==> src/rtl/iob_gpio_sseg_scan_pkg.sv <==
// Shared definitions for the multiplexed seven-segment scanner.
package iob_gpio_sseg_scan_pkg;

    localparam int unsigned SSEG_CA_W = 8;

    // Hex digit to segment table, gfedcba, 1 = lit; entry [n] is the glyph for nibble n.
    localparam logic [15:0][6:0] SSEG_HEX = {
        7'h71, 7'h79, 7'h5E, 7'h39, 7'h7C, 7'h77, 7'h6F, 7'h7F,
        7'h07, 7'h7D, 7'h6D, 7'h66, 7'h4F, 7'h5B, 7'h06, 7'h3F
    };

    typedef enum logic [1:0] {
        SSEG_IDLE  = 2'd0,
        SSEG_DEAD  = 2'd1,
        SSEG_DRIVE = 2'd2
    } sseg_state_e;

endpackage

==> src/rtl/iob_gpio_sseg_scan_hex_dec.sv <==
// Nibble plus decimal point to active-high segment pattern.
module iob_gpio_sseg_scan_hex_dec
    import iob_gpio_sseg_scan_pkg::*;
(
    input  logic [3:0]           nibble_i,
    input  logic                 dp_i,
    output logic [SSEG_CA_W-1:0] seg_o
);

    // Table lookup; polarity is applied later at the output register.
    assign seg_o = {dp_i, SSEG_HEX[nibble_i]};

endmodule

==> src/rtl/iob_gpio_sseg_scan.sv <==
// Multiplexed seven-segment driver: entry registers, slot/index scan FSM, registered pins.
module iob_gpio_sseg_scan
    import iob_gpio_sseg_scan_pkg::*;
#(
    parameter int unsigned N_DIGITS   = 8,
    parameter int unsigned DIV_W      = 16,
    parameter int unsigned DEAD_CYC   = 4,
    parameter bit          AN_ACT_LOW = 1'b1,
    parameter bit          CA_ACT_LOW = 1'b1,
    localparam int unsigned AW        = $clog2(N_DIGITS)
) (
    input  logic                 clk,
    input  logic                 arst_n,
    input  logic                 cfg_en,
    input  logic                 cfg_raw,
    input  logic [DIV_W-1:0]     scan_div,
    input  logic [N_DIGITS-1:0]  blank_mask,
    input  logic                 digit_wr,
    input  logic [AW-1:0]        digit_addr,
    input  logic [7:0]           digit_wdata,
    output logic [SSEG_CA_W-1:0] sseg_ca,
    output logic [N_DIGITS-1:0]  sseg_an,
    output logic                 frame_tick
);

    localparam logic [N_DIGITS-1:0]  AN_OFF  = AN_ACT_LOW ? '1 : '0;
    localparam logic [SSEG_CA_W-1:0] CA_OFF  = CA_ACT_LOW ? '1 : '0;
    localparam logic [AW-1:0]        IDX_MAX = AW'(N_DIGITS - 1);
    localparam logic [DIV_W-1:0]     DEAD_END = DIV_W'(DEAD_CYC);
    localparam sseg_state_e          SLOT_START = (DEAD_CYC == 0) ? SSEG_DRIVE : SSEG_DEAD;

    sseg_state_e           state_q, state_d;
    logic [DIV_W-1:0]      cnt_q, cnt_d;
    logic [AW-1:0]         idx_q, idx_d;
    logic [7:0]            entry_q [N_DIGITS];
    logic [N_DIGITS-1:0]   an_q, an_d;
    logic [SSEG_CA_W-1:0]  ca_q, ca_d;
    logic                  tick_q;
    logic                  wrap_c;
    logic [DIV_W-1:0]      cnt_inc_c;
    logic [7:0]            cur_entry_c;
    logic [SSEG_CA_W-1:0]  hex_seg_c;
    logic [SSEG_CA_W-1:0]  seg_c;
    logic [N_DIGITS-1:0]   onehot_c;
    logic                  drive_c;

    // Entry storage; addresses with no matching digit are dropped.
    always_ff @(posedge clk or negedge arst_n) begin
        if (!arst_n) begin
            for (int i = 0; i < int'(N_DIGITS); i++) entry_q[i] <= '0;
        end else begin
            for (int i = 0; i < int'(N_DIGITS); i++) begin
                if (digit_wr && (digit_addr == AW'(i))) entry_q[i] <= digit_wdata;
            end
        end
    end

    // Scan state, slot counter, digit index and pin registers.
    always_ff @(posedge clk or negedge arst_n) begin
        if (!arst_n) begin
            state_q <= SSEG_IDLE;
            cnt_q   <= '0;
            idx_q   <= '0;
            an_q    <= AN_OFF;
            ca_q    <= CA_OFF;
            tick_q  <= 1'b0;
        end else begin
            state_q <= state_d;
            cnt_q   <= cnt_d;
            idx_q   <= idx_d;
            an_q    <= an_d;
            ca_q    <= ca_d;
            tick_q  <= wrap_c;
        end
    end

    assign cnt_inc_c = cnt_q + DIV_W'(1);

    // Next state: slot end wins over the dead-to-drive hand-off.
    always_comb begin
        state_d = state_q;
        cnt_d   = cnt_q;
        idx_d   = idx_q;
        wrap_c  = 1'b0;
        if (!cfg_en) begin
            state_d = SSEG_IDLE;
            cnt_d   = '0;
            idx_d   = '0;
        end else begin
            case (state_q)
                SSEG_IDLE: begin
                    state_d = SLOT_START;
                    cnt_d   = '0;
                    idx_d   = '0;
                end
                SSEG_DEAD, SSEG_DRIVE: begin
                    if (cnt_q == scan_div) begin
                        cnt_d   = '0;
                        state_d = SLOT_START;
                        if (idx_q == IDX_MAX) begin
                            idx_d  = '0;
                            wrap_c = 1'b1;
                        end else begin
                            idx_d = idx_q + AW'(1);
                        end
                    end else begin
                        cnt_d = cnt_inc_c;
                        if (state_q == SSEG_DEAD && cnt_inc_c == DEAD_END) state_d = SSEG_DRIVE;
                    end
                end
                default: begin
                    state_d = SSEG_IDLE;
                    cnt_d   = '0;
                    idx_d   = '0;
                end
            endcase
        end
    end

    assign cur_entry_c = entry_q[idx_q];

    iob_gpio_sseg_scan_hex_dec u_hex_dec (
        .nibble_i (cur_entry_c[3:0]),
        .dp_i     (cur_entry_c[4]),
        .seg_o    (hex_seg_c)
    );

    // Pin values for the next cycle, from the current state and index.
    always_comb begin
        an_d     = AN_OFF;
        ca_d     = CA_OFF;
        onehot_c = N_DIGITS'(1) << idx_q;
        seg_c    = cfg_raw ? cur_entry_c : hex_seg_c;
        drive_c  = (state_q == SSEG_DRIVE) && !blank_mask[idx_q];
        if (drive_c) begin
            an_d = AN_ACT_LOW ? ~onehot_c : onehot_c;
            ca_d = CA_ACT_LOW ? ~seg_c : seg_c;
        end
    end

    assign sseg_an    = an_q;
    assign sseg_ca    = ca_q;
    assign frame_tick = tick_q;

endmodule

==> config.mk <==
export PLATFORM = asap7
export DESIGN_NAME = iob_gpio_sseg_scan
export DESIGN_NICKNAME = d
export VERILOG_FILES = /design/src/rtl/iob_gpio_sseg_scan_pkg.sv /design/src/rtl/iob_gpio_sseg_scan_hex_dec.sv /design/src/rtl/iob_gpio_sseg_scan.sv
export SDC_FILE = /design/constraint.sdc
export NUM_CORES = 1
export LEC_CHECK = 0
export CORE_MARGIN = 2
export CORE_UTILIZATION = 55
export CORNER = BC
export CTS_CLUSTER_SIZE = 20
export DETAILED_ROUTE_END_ITERATION = 16
export DONT_BUFFER_PORTS = 1
export PLACE_DENSITY = 0.83
export SLEW_MARGIN = 20
export SYNTH_ARGS = -nofsm -noshare
export SYNTH_HDL_FRONTEND = slang
export SYNTH_SLANG_ARGS = --single-unit
==> constraint.sdc <==
# times in ps, capacitances in fF
create_clock -name clk -period 291 [get_ports clk]
set_clock_uncertainty 15 [all_clocks]
set_input_delay 43.65 -clock clk [delete_from_list [all_inputs] [get_ports clk]]
set_output_delay 43.65 -clock clk [all_outputs]
set_load 5 [all_outputs]
## After elaboration in Yosys (flattened, before gate mapping)

Memories as Yosys holds them, arrays and structs flattened.
Cells that the tools add are included.

- Flip-flop bits (word level): 102
- Bits in read-only memories: 112
- Output and inout port bits: 17
- Word-level logic and storage cells: 76
- Memories kept: 1

- Add/sub/neg operators: 2
- $lt $le $gt $ge: 3
- Equal/unequal tests: 14
- Shifts and indexed selects: 1
- Multiplexer cells: 24
- Bitwise gates (word level): 3
- Reduce and logical (&&, ||, !) cells: 14

Memory list:

| memory | words | bits a word | read ports | clocked after Yosys merged registers in | write ports | line | RTL |
|---|---|---|---|---|---|---|---|
| (no name shown) | 16 | 7 | 1 | 0 | 0 | iob_gpio_sseg_scan_hex_dec.sv:11 | `assign seg_o = {dp_i, SSEG_HEX[nibble_i]};` |

Operators by type and width:

| operator | number |
|---|---|
| two-way mux 16 bit | 3 |
| two-way mux 8 bit | 5 |
| binary-select mux 8 bit (select 3 bit) | 1 |
| adder 16 x 1 -> 16 bit (second input constant) | 1 |
| == test 16 bit | 1 |
| == test 16 x 3 -> 1 bit (second input constant) | 1 |
| NOT 8 bit | 2 |
| == test 3 bit (second input constant) | 5 |
| two-way mux 3 bit | 4 |
| logical AND 1 bit | 10 |
| << shifter 1 x 3 -> 8 bit (first input constant) | 1 |
| two-way mux 7 bit | 1 |
| == test 3 x 2 -> 1 bit (second input constant) | 2 |
| two-way mux 2 bit | 3 |
| less-than comparator 4 x 5 -> 1 bit (second input constant) | 1 |
| two-way mux 1 bit | 5 |
| greater-or-equal comparator 4 bit (second input constant) | 1 |
| less-than comparator 3 x 4 -> 1 bit (second input constant) | 1 |
| != test 4 bit (second input constant) | 1 |
| NOT 3 -> 4 bit | 1 |
| case mux 2 bit (2 select lines) | 1 |
| adder 3 x 1 -> 3 bit (second input constant) | 1 |
| binary-select mux 1 bit (select 3 bit) | 1 |
| == test 3 x 1 -> 1 bit (second input constant) | 1 |
| 7 further kinds | 7 |

## Longest topological paths before layout

- Depth after elaboration: 9
- Gate-level depth with buffers: 9

## Modules after synthesis

A second synthesis with hierarchy kept.

- Cells, all modules: 562
- Area total of the unflattened synthesis: 81.808 µm²

Modules (own cells, without submodules):

| module | instances | cells each | area each (µm²) |
|---|---|---|---|
| iob_gpio_sseg_scan | 1 | 525 | 78.090 |
| iob_gpio_sseg_scan_hex_dec | 1 | 37 | 3.718 |

## Worst setup path before layout

OpenSTA, ideal clock, no wires.

- Kind: register -> register
- Start point: register cnt_q[0]
- End point: register state_q[1]
- Data arrival time: 270.2 ps
- Data required time: 260.9 ps
- Path slack: -9.3 ps
- Stages on the path, launching flop included: 9
- Buffers on the path: 1
- Period minus slack after synthesis: 300.3 ps
- Cells stage by stage: DFFASRHQNx1 BUFx6f OR5x2 OR4x2 OR3x2 OR4x1 OA211x2 OR4x1 AOI21x1

- Cells in the longest elaborated chain, start to end: 4
- Elaborated cells between the ends (all ways): 8
- Those cells by class: add/sub: 1; eq/ne: 3; mux: 3; reduce/logical: 1

RTL lines:

| element | line | RTL |
|---|---|---|
| start: declaration | iob_gpio_sseg_scan.sv:33 | `logic [DIV_W-1:0] cnt_q, cnt_d;` |
| start signal: assignment | iob_gpio_sseg_scan.sv:69 | `cnt_q <= cnt_d;` |
| adder 16 x 1 -> 16 bit or == test 16 bit (tied branches) | iob_gpio_sseg_scan.sv:77, iob_gpio_sseg_scan.sv:97 |  |
| == test 16 x 3 -> 1 bit or two-way mux 2 bit (tied branches) | iob_gpio_sseg_scan.sv:108, iob_gpio_sseg_scan.sv:97 |  |
| logical AND 1 bit or case mux 2 bit (2 select lines) (tied branches) | iob_gpio_sseg_scan.sv:108, iob_gpio_sseg_scan.sv:90 |  |
| != test 4 bit (no source line) or two-way mux 2 bit (tied branches) | -- |  |
| end signal: assignment | iob_gpio_sseg_scan.sv:68 | `state_q <= state_d;` |
| end: declaration | iob_gpio_sseg_scan.sv:32 | `sseg_state_e state_q, state_d;` |

Several ways; a longest one is shown, not always the timed one.
A chain may end at the register's enable or synchronous reset.

## Worst setup path in the final report

- Start point: register cnt_q[4]
- End point: register state_q[1]

The elaborated chain is that of the path after synthesis.

==> summary.md <==
| Metric | Value |
|---|---|
| Outcome | completed |
| Synthesized area | 82.4 um^2 |
| Clock slew at reported path FFs | 22 ps |
| Main area contributors after synthesis | DFFASRHQNx1 47%, AO21x1 7.2%, NOR2x1 5.9%, NAND2x1 5.6%, XOR2x2 3.9% |
| Footprint of the multi-input gates | 38.4 um^2 |
| Flops & latches, synth | 102 |
| Reg2reg setup slack | 6 ps |
| Seq/Total Area, Yosys | 0.469 |
| First-pass GRT wire length | 2590 um |
| Post-synth ARST share | 1.00 |
| WL M3 | 746 um |
| Min-delay src | blank_mask[6] |
| PortBufs | 0 |
| CTS Sinks | 102 |
| Vias | 5846 |
| Io pins | 57 |
| Skew-Pair Late Insertion Delay | 50 ps |
| Grt ovf | 0 |
| Worst-Margin Slew | 259 ps |
| Routed length on M4 | 213 um |
| R2R depth | 7 |
| CTS root buffer | BUFx4 |
| Switching Fraction | 0.306 |
| Overall Global Routing Usage | 0.0743 |
| Drt drc | 0 |
| Clk pwr share | 0.277 |
| Vias in the first global route | 5192 |
| Max-cap violations | 0 |
| Commonest register cell after synthesis | DFFASRHQNx1 |
| YS warnings | 1 |
| Final critical-path share of the clock period | 0.980 |
| Largest net degree at the start of global routing | 103 |
| Fin area | 93.7 um^2 |
| Core ar. | 144 um^2 |
| DIE HEIGHT | 16.2 um |
| Kind of critical path | reg -> reg |
| Final Net Count | 755 |
| FF/Latch Area | 38.7 um^2 |
| Routed length per instance | 1.99 um |
| Total power | 1240 uW |
| Arr. time, crit path | 307 ps |
| Fin. Hold Viols | 0 |
| Pre-antenna DRT Iters | 4 |
| Hold path endpoint | sseg_an[6]$_DFF_PN1_ |
| Min Tclk post-route | 285 ps |
| Number of diodes | 0 |
| M2 wire length | 577 um |
| Drt via density | 7.24 |
| Critical Path RT | 313 ps |
| Fill cells | 667 |
| Post-synth cell types | 38 |
| Die Wd | 16.2 um |
| Max Freq | 3510 MHz |
| Final wirelength | 1600 um |
| Die area | 264 um^2 |
| Internal | 863 uW |
| Pwr dens | 13300 nW/um^2 |
| Area leader, netlist | DFFASRHQNx1 |
| Final Wtd Congestion | 0.573 |
| R2R Path End | state_q[1]$_DFFE_PN0P_ |
| Setup repair after global routing missed its margin | no |
| Final setup fails | 0 |
| CP startpoint kind | register |
| Share of cells above drive strength 1 | 0.278 |
| Clk buf depth | 2 |
| Hold WS | 1.30 ps |
| Row count | 44 |
| Slew Limit Fails | 0 |
| Leakage | 0.0485 uW |
| Hold path cells | 2 |
| Placed inst area | 88.2 um^2 |
| Total CTS buffers | 9 |
| DPL Wire Length | 1120 um |
| H-tree depth | 3 |
| Worst Hold Class | in -> reg |
| Seq pwr share | 0.458 |
| Syn Inst Count | 576 |
| Psw | 380 uW |
| Initial drt markers | 182 |
| Setup crit end kind | register |
| R2r startpoint | cnt_q[4]$_DFF_PN0_ |
| Post-DRT Antenna Nets | 0 |
| Syn_area_per_cell | 0.143 um^2 |
| Max VDD drop | 4.00 mV |
| Worst-path fanout max | 7 |
| TritonCTS clock tree | built |
| Area share of the largest cell type after synthesis | 0.469 |
| Area Overhead vs Synth | 13.8% |
| Initial Util | 0.571 |
| Max-slew headroom | 0.190 |
| Gate power share | 0.265 |
[critical path, cell delays in order (launching register included)]
cell         delay [ps]
DFFASRHQNx1          46
OR5x2                42
OR4x2                37
OR3x2                33
OR3x2                29
OA211x2              29
OR4x1                31
AOI21x1               9
[per-stage QoR]
step | util | setup slack [ps] | std cells | TNS (ps)
4_1_cts | 0.648 | 6.87 | 807 | 0
3_5_place_dp | 0.611 | 10.2 | 747 | 0
3_3_place_gp | 0.611 | 15.1 | 747 | 0
2_1_floorplan | - | -2.25 | 677 | -4.47
5_1_grt | 0.649 | 2.87 | 808 | 0
6_report | 0.649 | 5.85 | 808 | 0
[what timing repair did]
action,in CTS,in global routing
setup endpoints to repair,0,3
endpoints found under the hold margin,185,6
hold buffers,44,1
setup buffers,0,0
[power groups by stage]
stage | Combinational [uW] | Sequential [uW] | Clock (uW)
final | 330 | 569 | 345
after global routing | 345 | 572 | 361
after CTS | 327 | 568 | 347
after detailed placement | 291 | 581 | 0
after global placement | 288 | 580 | 0
after floorplan | 274 | 574 | 0
[state kept, by name (all words and copies together), names as in the netlist]
register / count
cnt_q: 16
frame_tick: 1
state_q: 2
entry_q: 64
idx_q: 3
sseg_an: 8
sseg_ca: 8
[synth_stat cells, types with 12 or more instances]
master,number
AND3x1,26
AO21x1,68
INVx1,55
OA21x2,26
OR4x1,18
NAND2x1,53
AND2x2,24
NOR2x1,56
BUFx2,33
XOR2x2,20
OA211x2,21
OR3x1,12
DFFASRHQNx1,102
[worst max-delay path by stage]
stage                                   from                endpoint  slack [ps]
after global placement    cnt_q[3]$_DFF_PN0_  state_q[1]$_DFFE_PN0P_          15
after CTS                 cnt_q[4]$_DFF_PN0_  state_q[1]$_DFFE_PN0P_           7
after global routing      cnt_q[4]$_DFF_PN0_  state_q[1]$_DFFE_PN0P_           3
final                     cnt_q[4]$_DFF_PN0_  state_q[1]$_DFFE_PN0P_           6
after floorplan           cnt_q[2]$_DFF_PN0_  state_q[1]$_DFFE_PN0P_          -2
after detailed placement  cnt_q[4]$_DFF_PN0_  state_q[1]$_DFFE_PN0P_          10
[layout make-up]
cell class / count / area share
clock buffer: 13 / 0.0191
sequential: 102 / 0.413
timing repair buffer: 64 / 0.0551
multi-input combinational: 381 / 0.410
inverter: 55 / 0.0257
tie: 102 / 0.0476
tap: 88 / 0.0274
clock inverter: 3 / 0.00280
[per-layer routing]
metal  global-route usage  part of all wire
M5                 0.0266             0.041
M3                  0.141              0.47
M7                      0                 0
M6                      0                 0
M4                 0.0177              0.13
M2                  0.178              0.36
[layout by cell type, fill, tap and decap left out, types with 24 or more instances in the layout]
master       instances
DFFASRHQNx1        102
TIEHIx1            102
AO21x1              68
NOR2x1              56
INVx1               55
NAND2x1             52
BUFx2               44
OA21x2              26
AND3x1              26
AND2x2              24
[cells by family after synthesis]
kind of cell              count (synthesis)  synth area share
and+or+nand+nor                         219             0.246
buffers and inverters                    92            0.0648
other                                     1          0.000531
DFF                                     102             0.469
AOI/OAI and AO/OA                       138             0.173
xor gates and xnor gates                 24            0.0467
Note: power is estimated with default switching activity, not from simulation.
